==> config.mk <==
export PLATFORM = asap7
export DESIGN_NAME = dot_product_stream
export DESIGN_NICKNAME = d
export VERILOG_FILES = /design/src/rtl/dot_product_stream.sv
export SDC_FILE = /design/constraint.sdc
export NUM_CORES = 1
export LEC_CHECK = 0
export ABC_AREA = 1
export BUFFER_PORTS_ARGS = -buffer_cell BUFx2_ASAP7_75t_R
export CORE_AREA = 1 1 14.3 13.2
export CORNER = TC
export CTS_BUF_LIST = BUFx16f_ASAP7_75t_R
export DETAILED_ROUTE_END_ITERATION = 6
export DIE_AREA = 0 0 15.3 14.2
export GPL_TIMING_DRIVEN = 0
export HOLD_SLACK_MARGIN = 5.0
export PLACE_DENSITY = 0.75
export SLEW_MARGIN = 5
export SYNTH_ARGS = -nofsm -noshare
export SYNTH_HDL_FRONTEND = slang
export SYNTH_SLANG_ARGS = --single-unit
==> constraint.sdc <==
# times in ps, capacitances in fF
create_clock -name clk -period 760 [get_ports clk]
set_input_delay 152 -clock clk [delete_from_list [all_inputs] [get_ports clk]]
set_output_delay 152 -clock clk [all_outputs]
set_load 2 [all_outputs]
==> src/rtl/dot_product_stream.sv <==
// ----------------------------------------------------------------------------
// dot_product_stream
//   Sequential dot-product engine. Element pairs (a_i, b_i) arrive one beat at
//   a time, a single MAC accumulates a_i*b_i, and the unsigned sum plus the
//   vector length are presented on a result stream.
//
//   Handshake (both streams): a transfer happens on a rising clock edge where
//   valid & ready are both 1. A producer holds valid and its payload stable
//   until the transfer. Ready never depends on valid. Payload is sampled only
//   on a transfer, so it may be X at any other time.
//
// Ports
//   clk        in   1      rising-edge clock
//   rst_n      in   1      asynchronous active-low reset
//   in_valid   in   1      element pair valid
//   in_ready   out  1      engine accepts a pair (low while a result is held)
//   in_a       in   W      element a_i (unsigned)
//   in_b       in   W      element b_i (unsigned)
//   in_last    in   1      final element of the vector
//   out_valid  out  1      result valid, held until accepted
//   out_ready  in   1      consumer accepts the result
//   out_data   out  RES_W  sum(a_i*b_i)
//   out_len    out  CNT_W  beats in the vector (1..LEN)
// ----------------------------------------------------------------------------
module dot_product_stream #(
    parameter int W     = 8,
    parameter int LEN   = 8,
    parameter int RES_W = 2*W + $clog2(LEN),
    parameter int CNT_W = $clog2(LEN+1)
) (
    input  logic             clk,
    input  logic             rst_n,
    input  logic             in_valid,
    output logic             in_ready,
    input  logic [W-1:0]     in_a,
    input  logic [W-1:0]     in_b,
    input  logic             in_last,
    output logic             out_valid,
    input  logic             out_ready,
    output logic [RES_W-1:0] out_data,
    output logic [CNT_W-1:0] out_len
);

    typedef enum logic [1:0] {
        IDLE = 2'd0,  // no vector in progress
        ACC  = 2'd1,  // vector in progress
        DONE = 2'd2   // result presented
    } state_t;

    state_t           state;
    logic [RES_W-1:0] acc;
    logic [CNT_W-1:0] cnt;

    logic             beat;
    logic [2*W-1:0]   prod;
    logic [RES_W-1:0] acc_base;
    logic [CNT_W-1:0] cnt_base;
    logic [RES_W-1:0] acc_next;
    logic [CNT_W-1:0] cnt_next;
    logic             term;

    // One bubble per vector: the engine refuses input while a result is held.
    assign in_ready = (state != DONE);
    assign beat     = in_valid & in_ready;

    always_comb begin
        prod     = in_a * in_b;
        // A beat in IDLE starts a fresh vector, so it ignores any stale acc/cnt.
        acc_base = (state == IDLE) ? '0 : acc;
        cnt_base = (state == IDLE) ? '0 : cnt;
        acc_next = acc_base + {{(RES_W-2*W){1'b0}}, prod};
        cnt_next = cnt_base + {{(CNT_W-1){1'b0}}, 1'b1};
        // in_last on the LEN-th beat is a single termination, not two.
        term     = in_last | (cnt_next == CNT_W'(LEN));
    end

    always_ff @(posedge clk or negedge rst_n) begin
        if (!rst_n) begin
            state     <= IDLE;
            acc       <= '0;
            cnt       <= '0;
            out_valid <= 1'b0;
            out_data  <= '0;
            out_len   <= '0;
        end else begin
            case (state)
                IDLE, ACC: begin
                    if (beat) begin
                        acc <= acc_next;
                        cnt <= cnt_next;
                        if (term) begin
                            state     <= DONE;
                            out_valid <= 1'b1;
                            out_data  <= acc_next;
                            out_len   <= cnt_next;
                        end else begin
                            state <= ACC;
                        end
                    end
                end
                DONE: begin
                    // out_data/out_len keep their value after acceptance; they
                    // are only meaningful while out_valid is high.
                    if (out_ready) begin
                        state     <= IDLE;
                        out_valid <= 1'b0;
                        acc       <= '0;
                        cnt       <= '0;
                    end
                end
                default: begin
                    state     <= IDLE;
                    out_valid <= 1'b0;
                    acc       <= '0;
                    cnt       <= '0;
                end
            endcase
        end
    end

endmodule
==> results of run 1 <==
cells by family after synthesis:
| kind of cell | after synthesis |
|---|---|
| buffers and inverters | 153 |
| adder cells (fa/ha/maj) | 46 |
| AO/OA/AOI/OAI | 105 |
| flip-flops | 49 |
| XOR/XNOR | 51 |
| AND/OR/NAND/NOR | 193 |
| other | 1 |
flip-flops by register name, indices dropped and copies added, names as in the netlist:
| name | count |
|---|---|
| out_valid | 1 |
| state | 2 |
| out_data | 19 |
| out_len | 4 |
| cnt | 4 |
| acc | 19 |
cell type report:
class	count	share of cell area
Multi-Input combinational cell	395	0.574
Sequential cell	49	0.225
Inverter	132	0.0709
Timing Repair Buffer	36	0.0317
Tap cell	88	0.0310
Tie cell	49	0.0259
Buffer	21	0.0205
Clock buffer	5	0.0194
Clock inverter	2	0.00176
metrics by stage:
| stage | power [mW] | setup WS (ps) |
|---|---|---|
| CTS | 0.790 | 38.2 |
| global placement | 0.705 | 48.4 |
| detailed placement | 0.715 | 36.8 |
| finish | 0.786 | 40.2 |
| floorplan | 0.644 | 90.1 |
| global route | 0.823 | 4.26 |
path summary, 6_finish.rpt:
check | from | to | slack (ps) | depth (start not counted)
min in group asynchronous | rst_n | acc[15] | 150 | 1
worst max register to register | state[0] | acc[18] | 40 | 19
worst min-delay path | acc[15] | acc[15] | 60 | 1
worst min register to register | acc[15] | acc[15] | 60 | 1
max in group asynchronous | rst_n | out_data[0] | 565 | 1
worst max-delay path | state[0] | acc[18] | 40 | 19
metal layers:
layer  track usage  part of all wire  vias to the layer above
M1               -                 -                     1837
M2           0.193              0.41                     2647
M3           0.158              0.49                      254
M4          0.0151             0.090                       20
M5         0.00870             0.013                        0
M6               0                 0                        0
M7               0                 0                        -
cells in the final DEF, fill, tap and decap left out, types with 5 or more instances in the layout:
cell type,n
OA21x2,10
INVx2,5
NAND3x1,5
AOI21x1,22
BUFx16f,5
AND3x1,14
AO32x1,5
XNOR2x2,5
AND2x2,78
DFFASRHQNx1,49
FAx1,46
BUFx2,52
AO21x1,30
NAND2x1,25
NOR2x1,55
AO22x1,12
OAI22x1,8
OAI21x1,15
INVx1,127
TIEHIx1,49
XOR2x2,44
power breakdown:
part	internal (mW)	switching, mW	total, mW	leakage, nW
Sequential	0.115	0.0196	0.135	8.17
Combinational	0.262	0.314	0.576	45.4
Clock	0.0465	0.0286	0.0750	2.71
Total	0.424	0.362	0.786	56.3
cell usage after synthesis (all sizes together):
| cell type | n |
|---|---|
| INV | 132 |
| BUF | 21 |
| OAI21 | 15 |
| XOR2 | 46 |
| NAND2 | 29 |
| AO22 | 12 |
| TIEHI | 1 |
| OA21 | 10 |
| XNOR2 | 5 |
| NOR3 | 3 |
| NOR2 | 58 |
| OAI22 | 8 |
| OA22 | 1 |
| AND2 | 79 |
| AOI22 | 2 |
| AOI21 | 22 |
| AO21 | 30 |
| AO32 | 5 |
| NAND3 | 6 |
| DFFASRHQN | 49 |
| FA | 46 |
| OR2 | 4 |
| AND3 | 14 |
==> flow_metrics.env, run 1 <==
export IMPL_finalHoldViolCount=0
export IMPL_hold_class="reg -> reg"
export IMPL_critical_path_endpoint_type="flop"
export IMPL_postLayoutCellArea_um2=82.7
export IMPL_worst_pin_slew_ps=212
export IMPL_worst_ep_arrival_time_ps=739
export IMPL_route_antenna_remaining_nets=0
export IMPL_ir_drop_uv=3220
export IMPL_hold_buffers=0
export IMPL_tritoncts="done"
export IMPL_core_area_um2=157
export IMPL_m4WireLength_um=114
export IMPL_crit_family="adder cells"
export IMPL_yosys_register_bits=49
export IMPL_ios=46
export IMPL_vias_per_cell=6.12
export IMPL_crit_required_ps=779
export IMPL_routed_wirelength_um=1270
export IMPL_min_period_over_period=0.947
export IMPL_port_buffers=36
export IMPL_yosysSeqAreaShare=0.252
export IMPL_synth_xor_area_frac=0.111
export IMPL_crit_path_frequent_cell="FAx1"
export IMPL_final_core_util=0.526
export IMPL_fillers=806
export IMPL_period_needed_ps=720
export IMPL_yosysTopAreaCell="DFFASRHQNx1"
export IMPL_synth_area_top_cells="DFFASRHQNx1 (25%), FAx1 (13%), XOR2x2 (9.6%), AND2x2 (9.3%), INVx1 (7.5%)"
export IMPL_grtUsageTotal=0.0773
export IMPL_slew_violations=0
export IMPL_num_vias=4758
export IMPL_syn_avg_cell_area_um2=0.123
export IMPL_setup_viol=0
export IMPL_cpPeakStageDelay_ps=78
export IMPL_cts_root_buf="BUFx16f"
export IMPL_grt_pass1_vias=4705
export IMPL_clk_path_buf_depth=2
export IMPL_clock_sinks=49
export IMPL_fin_setup_tns_ps=0
export IMPL_die_w_um=15.3
export IMPL_instances_no_fill=777
export IMPL_path_class="reg -> reg"
export IMPL_wl_m3_um=622
export IMPL_synthAdderAreaFrac=0.128
export IMPL_synth_top_area_share=0.252
export IMPL_diodes=0
export IMPL_cts_buffers=5
export IMPL_startpoint_type="flop"
export IMPL_overflow=0
export IMPL_synthesis_instances=598
export IMPL_ctsResizeCount=0
export IMPL_die_y_um=14.2
export IMPL_slew_headroom=0.339
export IMPL_netlist_area_um2=73.6
export IMPL_holdWs_ps=60.2
export IMPL_dpl_cell_count=770
export IMPL_rsz0062_at_grt="false"
export IMPL_clk_pin_slew_ps=12
export IMPL_path_max_fanout=10
export IMPL_start_util=0.468
export IMPL_routabilityCongestion=0.578
export IMPL_cap_violations=0
export IMPL_dr_pass1_iters=4
export IMPL_wl_per_cell_um=1.64
export IMPL_grt_pass1_wl_um=2200
export IMPL_final_nets=756
export IMPL_synth_compound_area_share=0.159
export IMPL_fin_skew_ps=3.47
export IMPL_cp_num_buf_inv=4
export IMPL_insertion_delay_ps=42
export IMPL_fp_dieArea_um2=217
export IMPL_drtIter0Drc=96
export IMPL_synth_comb_area_leader="simple AND/OR/NAND/NOR gates"
export IMPL_cts_htree_levels=2
export IMPL_multi_input_area_um2=47.5
export IMPL_synth_cell_type_count=33
export IMPL_synth_simple_gate_area_frac=0.246
export IMPL_std_cell_rows=44
export IMPL_wl_m2_um=518
export IMPL_syn2layout_area_growth_pct=12.3
export IMPL_p_leak_nw=56.3
export IMPL_place_area_um2=80.9
export IMPL_status="finished, final reports clean"
export IMPL_dpl_hpwl_um=1110
export IMPL_timing_fmax_mhz=1390
export IMPL_yosys_warnings=1
export IMPL_worstPathCellList="AND2x2 -> BUFx2 -> BUFx2 -> NOR2x1 -> FAx1 -> INVx1 -> FAx1 -> XOR2x2 -> XOR2x2 -> FAx1 -> INVx1 -> FAx1 -> OAI21x1 -> AOI21x1 -> OAI21x1 -> AOI21x1 -> OA21x2 -> XOR2x1 -> OAI21x1"
export IMPL_critPathSlowestCell="DFFASRHQNx1"
export IMPL_drc=0
export IMPL_layout_area_seq_um2=18.6
export IMPL_drive_above_1_share=0.319
export IMPL_power_density_mw_per_mm2=9510
export IMPL_post_cts_repair_setup_buffers=0
export IMPL_grt_max_degree=50
(Power assumes the default switching activity.)
==> inputs of run 2 (changes only) <==
--- a/config.mk
+++ b/config.mk
@@ -6,15 +6,15 @@
 export NUM_CORES = 1
 export LEC_CHECK = 0
 export ABC_AREA = 1
-export BUFFER_PORTS_ARGS = -buffer_cell BUFx2_ASAP7_75t_R
-export CORE_AREA = 1 1 14.3 13.2
+export BUFFER_PORTS_ARGS = -buffer_cell BUFx4_ASAP7_75t_R
+export CORE_AREA = 1 1 13.3 12.3
 export CORNER = TC
 export CTS_BUF_LIST = BUFx16f_ASAP7_75t_R
 export DETAILED_ROUTE_END_ITERATION = 6
-export DIE_AREA = 0 0 15.3 14.2
+export DIE_AREA = 0 0 14.3 13.3
 export GPL_TIMING_DRIVEN = 0
 export HOLD_SLACK_MARGIN = 5.0
-export PLACE_DENSITY = 0.75
+export PLACE_DENSITY = 0.84
 export SLEW_MARGIN = 5
 export SYNTH_ARGS = -nofsm -noshare
 export SYNTH_HDL_FRONTEND = slang
==> run 2 against run 1 <==
  * Global-route usage up 0.82 points
  * Utilization up 9.1 points
  * Fmax increased by 0.50%
  * Clock-buffer cell count unchanged
  * Die area shrank 12%
  * Critical path type unchanged
  * Via count up 2.2%
  * Combinational power up 2%
  * Final area is 1.2% higher
  * Register-to-register slack gained 4 ps
  * Cell count is 0.64% lower
==> flow_metrics.env, run 2 (same netlist as run 1, synthesis figures left out) <==
export IMPL_status="finished, final reports clean"
export IMPL_m3_usage=0.186
export IMPL_routed_wirelength_um=1270
export IMPL_clkPwrFrac=0.098
export IMPL_startpoint="state[0]"
export IMPL_timing_fmax_mhz=1400
export IMPL_die_w_um=14.3
export IMPL_path_max_fanout=10
export IMPL_grt_pass1_vias=4881
export IMPL_ctsResizeCount=0
export IMPL_core_area_um2=136
export IMPL_dpl_cell_count=764
export IMPL_place_area_um2=81.8
export IMPL_grt_max_degree=50
export IMPL_fin_skew_ps=3.23
export IMPL_rsz0062_at_grt="false"
export IMPL_slew_violations=0
export IMPL_syn2layout_area_growth_pct=13.6
export IMPL_insertion_delay_ps=42
export IMPL_instances_no_fill=772
export IMPL_drive_above_1_share=0.320
export IMPL_worst_ep_arrival_time_ps=752
export IMPL_worstPathCellList="AND2x2 -> BUFx2 -> BUFx2 -> NOR2x1 -> FAx1 -> INVx1 -> FAx1 -> INVx1 -> FAx1 -> INVx1 -> FAx1 -> NAND2x1 -> OAI21x1 -> OAI21x1 -> NAND3x1 -> AOI21x1 -> NOR2x1 -> XOR2x2 -> NOR2x1 -> AO21x1"
export IMPL_switching_share=0.456
export IMPL_fin_setup_tns_ps=0
export IMPL_min_period_over_period=0.942
export IMPL_clk_path_buf_depth=2
export IMPL_startpoint_type="flop"
export IMPL_clock_sinks=49
export IMPL_dpl_hpwl_um=1090
export IMPL_drc=0
export IMPL_path_class="reg -> reg"
export IMPL_final_common_cell="INVx1"
export IMPL_period_needed_ps=716
export IMPL_fp_dieArea_um2=190
export IMPL_place_ws_ps=46.0
export IMPL_grt_util_m4=0.0125
export IMPL_start_util=0.543
export IMPL_hold_buffers=0
export IMPL_postLayoutCellArea_um2=83.7
export IMPL_critical_path_endpoint_type="flop"
export IMPL_std_cell_rows=41
export IMPL_dr_pass1_iters=4
export IMPL_hold_class="reg -> reg"
export IMPL_final_nets=756
export IMPL_use_m2=0.204
export IMPL_die_y_um=13.3
export IMPL_overflow=0
export IMPL_ir_drop_uv=3360
export IMPL_crit_path_frequent_cell="FAx1"
export IMPL_post_cts_repair_setup_buffers=0
export IMPL_cpPeakStageDelay_ps=77
export IMPL_ios=46
export IMPL_cts_htree_levels=2
export IMPL_busiest_layer="M2"
export IMPL_path_depth=20
export IMPL_worst_pin_slew_ps=112
export IMPL_routabilityCongestion=0.568
export IMPL_setup_viol=0
export IMPL_worst_r2r_cell_count=20
export IMPL_final_core_util=0.617
export IMPL_crit_required_ps=795
export IMPL_power_density_mw_per_mm2=9560
export IMPL_hp_start="acc[15]"
export IMPL_whs_path_depth=1
export IMPL_holdWs_ps=60.8
export IMPL_diodes=0
export IMPL_critPathSlowestCell="DFFASRHQNx1"
export IMPL_p_sw_mw=0.365
export IMPL_num_vias=4863
export IMPL_power_mw=0.800
export IMPL_regToRegSetupSlack_ps=44
export IMPL_seqPwrFrac=0.169
export IMPL_cap_violations=0
export IMPL_wl_per_cell_um=1.64
export IMPL_cp_num_buf_inv=5
export IMPL_vias_per_cell=6.30
export IMPL_fillers=692
export IMPL_slew_headroom=0.650
export IMPL_mostFrequentLayoutCells="INVx1 (127), AND2x2 (78), NOR2x1 (55)"
export IMPL_p_leak_nw=58.5
export IMPL_port_buffers=36
export IMPL_cell_internal_pwr_mw=0.435
export IMPL_route_antenna_remaining_nets=0
export IMPL_fin_ws_ps=43.8
export IMPL_cts_buffers=5
export IMPL_clk_pin_slew_ps=12
export IMPL_tritoncts="done"
export IMPL_p_comb_frac=0.734
export IMPL_largest_registers="acc: 19 flops, out_data: 19 flops"
export IMPL_cts_root_buf="BUFx16f"
export IMPL_r2r_start="state[0]"
export IMPL_crit_family="adder cells"
export IMPL_grtUsageTotal=0.0855
export IMPL_grt_pass1_wl_um=2230
export IMPL_drtIter0Drc=104
export IMPL_finalHoldViolCount=0
-- run 2: metal layers --
layer  wire length (um)  share of wire
M2                  482           0.38
M3                  666           0.53
M4                  104          0.082
M5                   12         0.0095
M6                    0              0
M7                    0              0
-- run 2: final cells by class --
type | count | area (um^2) | area share
Sequential cell | 49 | 18.6 | 0.222
Inverter | 132 | 5.86 | 0.0701
Clock inverter | 3 | 0.262 | 0.00314
Tie cell | 49 | 2.14 | 0.0256
Clock buffer | 5 | 1.60 | 0.0192
Tap cell | 82 | 2.39 | 0.0286
Multi-Input combinational cell | 395 | 47.5 | 0.567
Timing Repair Buffer | 36 | 3.67 | 0.0439
Buffer | 21 | 1.69 | 0.0202
-- run 2: path summary, 6_finish.rpt --
path | to
setup / recovery | out_data[13]
hold / removal | acc[15]
setup reg to reg | out_data[13]
hold reg to reg | acc[15]
max in group asynchronous | out_data[0]
min in group asynchronous | out_data[14]
-- run 2: power by group through the flow --
stage / logic (mW) / clock network, mW / registers, mW
2_1_floorplan: 0.512 / 0 / 0.132
3_3_place_gp: 0.579 / 0 / 0.135
3_5_place_dp: 0.589 / 0 / 0.135
4_1_cts: 0.589 / 0.0784 / 0.135
5_1_grt: 0.617 / 0.0806 / 0.136
6_report: 0.587 / 0.0781 / 0.135
==> inputs of run 3 (changes only) <==
--- a/config.mk
+++ b/config.mk
@@ -5,7 +5,6 @@
 export SDC_FILE = /design/constraint.sdc
 export NUM_CORES = 1
 export LEC_CHECK = 0
-export ABC_AREA = 1
 export BUFFER_PORTS_ARGS = -buffer_cell BUFx4_ASAP7_75t_R
 export CORE_AREA = 1 1 13.3 12.3
 export CORNER = TC
==> run 3 against run 2 <==
  * Fmax down 2.9%
  * Combinational power down 2%
  * Final area about the same
  * Sequential power down 5%
  * Total power down 2.5%
  * Global-route usage up 0.30 points
  * Clock power down 5.0%
  * Largest cell class unchanged
  * Highest routed layer unchanged
==> flow_metrics.env, run 3 <==
export IMPL_status="finished, final reports clean"
export IMPL_yosysTopAreaCell="DFFASRHQNx1"
export IMPL_dpl_hpwl_um=1120
export IMPL_cp_num_buf_inv=4
export IMPL_fillers=653
export IMPL_period_needed_ps=738
export IMPL_place_ws_ps=-23.5
export IMPL_drive_above_1_share=0.387
export IMPL_port_buffers=36
export IMPL_timing_fmax_mhz=1360
export IMPL_routed_wirelength_um=1360
export IMPL_crit_family="adder cells"
export IMPL_cap_violations=0
export IMPL_finalHoldViolCount=0
export IMPL_clk_path_buf_depth=2
export IMPL_fp_dieArea_um2=190
export IMPL_cts_htree_levels=2
export IMPL_drc=0
export IMPL_cts_root_buf="BUFx16f"
export IMPL_clock_sinks=49
export IMPL_wl_m2_um=462
export IMPL_crit_required_ps=783
export IMPL_slew_violations=0
export IMPL_critical_path_endpoint_type="flop"
export IMPL_largest_registers="acc: 19 flops, out_data: 19 flops"
export IMPL_p_comb_frac=0.741
export IMPL_routabilityCongestion=0.577
export IMPL_seqPwrFrac=0.164
export IMPL_m4WireLength_um=127
export IMPL_wl_per_cell_um=1.81
export IMPL_syn_avg_cell_area_um2=0.128
export IMPL_cell_internal_pwr_mw=0.454
export IMPL_netlist_area_um2=73.2
export IMPL_grt_max_degree=50
export IMPL_num_vias=5071
export IMPL_critPathSlowestCell="DFFASRHQNx1"
export IMPL_worst_pin_slew_ps=137
export IMPL_fin_skew_ps=2.42
export IMPL_multi_input_area_um2=48.2
export IMPL_setup_viol=0
export IMPL_final_common_cell="INVx1"
export IMPL_yosys_register_bits=49
export IMPL_layout_area_seq_um2=18.6
export IMPL_synth_area_top_cells="DFFASRHQNx1 (25%), FAx1 (13%), XNOR2x2 (9.0%), AND2x2 (8.4%), INVx1 (6.1%)"
export IMPL_synth_cell_type_count=37
export IMPL_fin_ws_ps=22.1
export IMPL_dr_pass1_iters=4
export IMPL_place_area_um2=81.4
export IMPL_std_cell_rows=41
export IMPL_hold_class="reg -> reg"
export IMPL_crit_path_frequent_cell="FAx1"
export IMPL_path_max_fanout=10
export IMPL_postLayoutCellArea_um2=83.6
export IMPL_die_w_um=14.3
export IMPL_start_util=0.540
export IMPL_netlist_top_cells_count="INVx1 (102), AND2x2 (70), DFFASRHQNx1 (49)"
export IMPL_overflow=0
export IMPL_vias_per_cell=6.77
export IMPL_die_y_um=13.3
export IMPL_drtIter0Drc=124
export IMPL_synth_main_ff_cell="DFFASRHQNx1"
export IMPL_grtUsageTotal=0.0885
export IMPL_diodes=0
export IMPL_min_period_over_period=0.971
export IMPL_switching_share=0.418
export IMPL_slew_headroom=0.573
export IMPL_yosysSeqAreaShare=0.254
export IMPL_core_area_um2=136
export IMPL_p_leak_nw=59.5
export IMPL_grt_pass1_vias=4980
export IMPL_yosys_warnings=1
export IMPL_p_sw_mw=0.327
export IMPL_synth_top_area_share=0.254
export IMPL_syn2layout_area_growth_pct=14.2
export IMPL_tritoncts="done"
export IMPL_yosysMostFrequentCell="INVx1"
export IMPL_ir_drop_uv=3700
export IMPL_mostFrequentLayoutCells="INVx1 (103), AND2x2 (70), DFFASRHQNx1 (49), TIEHIx1 (49), FAx1 (46)"
export IMPL_cpPeakStageDelay_ps=75
export IMPL_startpoint_type="flop"
export IMPL_worstPathCellList="AND2x2 -> BUFx2 -> NOR2x1 -> FAx1 -> INVx1 -> FAx1 -> BUFx3 -> XOR2x2 -> FAx1 -> INVx1 -> FAx1 -> MAJx2 -> OA211x2 -> OR5x1 -> AOI21x1 -> AND3x1 -> OR4x1 -> OA211x2"
export IMPL_hold_buffers=0
export IMPL_final_core_util=0.616
export IMPL_power_density_mw_per_mm2=9330
export IMPL_path_class="reg -> reg"
export IMPL_async_reset_ff_frac=1.00
export IMPL_worst_ep_arrival_time_ps=761
export IMPL_insertion_delay_ps=41
export IMPL_clk_pin_slew_ps=11
export IMPL_final_nets=734
export IMPL_wl_m3_um=729
export IMPL_grt_pass1_wl_um=2250
export IMPL_ios=46
export IMPL_synthesis_instances=570
export IMPL_cts_buffers=5
export IMPL_route_antenna_remaining_nets=0
export IMPL_clkPwrFrac=0.095
## run 3: worst register-to-register path, delay by kind of cell, from the launching register on
| family | cells | stage delay [ps] |
|---|---|---|
| flops | 1 | 74 |
| simple gates | 5 | 181 |
| xor+xnor | 1 | 34 |
| fa+ha+maj | 5 | 228 |
| buf+inv | 4 | 120 |
| compound gates | 3 | 82 |
## run 3: kinds of logic after synthesis
logic type      after synthesis  synth area share
other cells                   1          0.000597
compound gates               93             0.150
fa+ha+maj                    59             0.152
flops                        49             0.254
xor+xnor                     61             0.134
simple gates                183             0.223
buf+inv                     124            0.0870
## run 3: final cells by class
class                      instances  area share
multi-input combinational        396       0.577
sequential                        49       0.222
inverter                         102      0.0533
timing repair buffer              42      0.0502
tap                               82      0.0286
tie                               49      0.0256
buffer                            22      0.0228
clock buffer                       5      0.0192
clock inverter                     2     0.00122
## run 3: stage by stage
stage | instances | power [mW] | TNS [ps] | hold slack [ps]
6_report | 749 | 0.780 | 0 | 57.2
5_1_grt | 749 | 0.807 | -0.107 | 59.0
4_1_cts | 744 | 0.768 | 0 | 57.0
3_5_place_dp | 736 | 0.691 | -81.7 | 57.2
3_3_place_gp | 736 | 0.683 | -21.9 | 56.4
2_1_floorplan | 618 | 0.615 | 0 | 54.8
## run 3: metal layers
metal	track usage	up-vias	part of all wire
M3	0.197	296	0.54
M4	0.0180	36	0.094
M6	0	0	0
M7	0	-	0
M2	0.196	2904	0.34
M5	0.0176	0	0.027
M1	-	1835	-
## run 3: power by group through the flow
stage	registers [mW]	clock network (mW)	logic, mW
2_1_floorplan	0.127	0	0.488
3_3_place_gp	0.128	0	0.555
3_5_place_dp	0.129	0	0.562
4_1_cts	0.128	0.0746	0.565
5_1_grt	0.129	0.0765	0.601
6_report	0.128	0.0742	0.578
## run 3: timing repair
action | in CTS | in global routing
gates resized for setup | 0 | 0
cloned | 0 | 0
setup buffers | 1 | 5
endpoints found under the setup margin | 2 | 5
pin swaps | 1 | 3
## run 3: path summary, 6_finish.rpt
kind                            from            to  slack, ps  cells after the start
max                         state[1]  out_data[18]         22                     18
min                        out_valid     out_valid         57                      1
max reg2reg                 state[1]  out_data[18]         22                     18
min reg2reg                out_valid     out_valid         57                      1
max in group asynchronous      rst_n   out_data[6]        590                      1
min in group asynchronous      rst_n  out_data[18]        129                      1
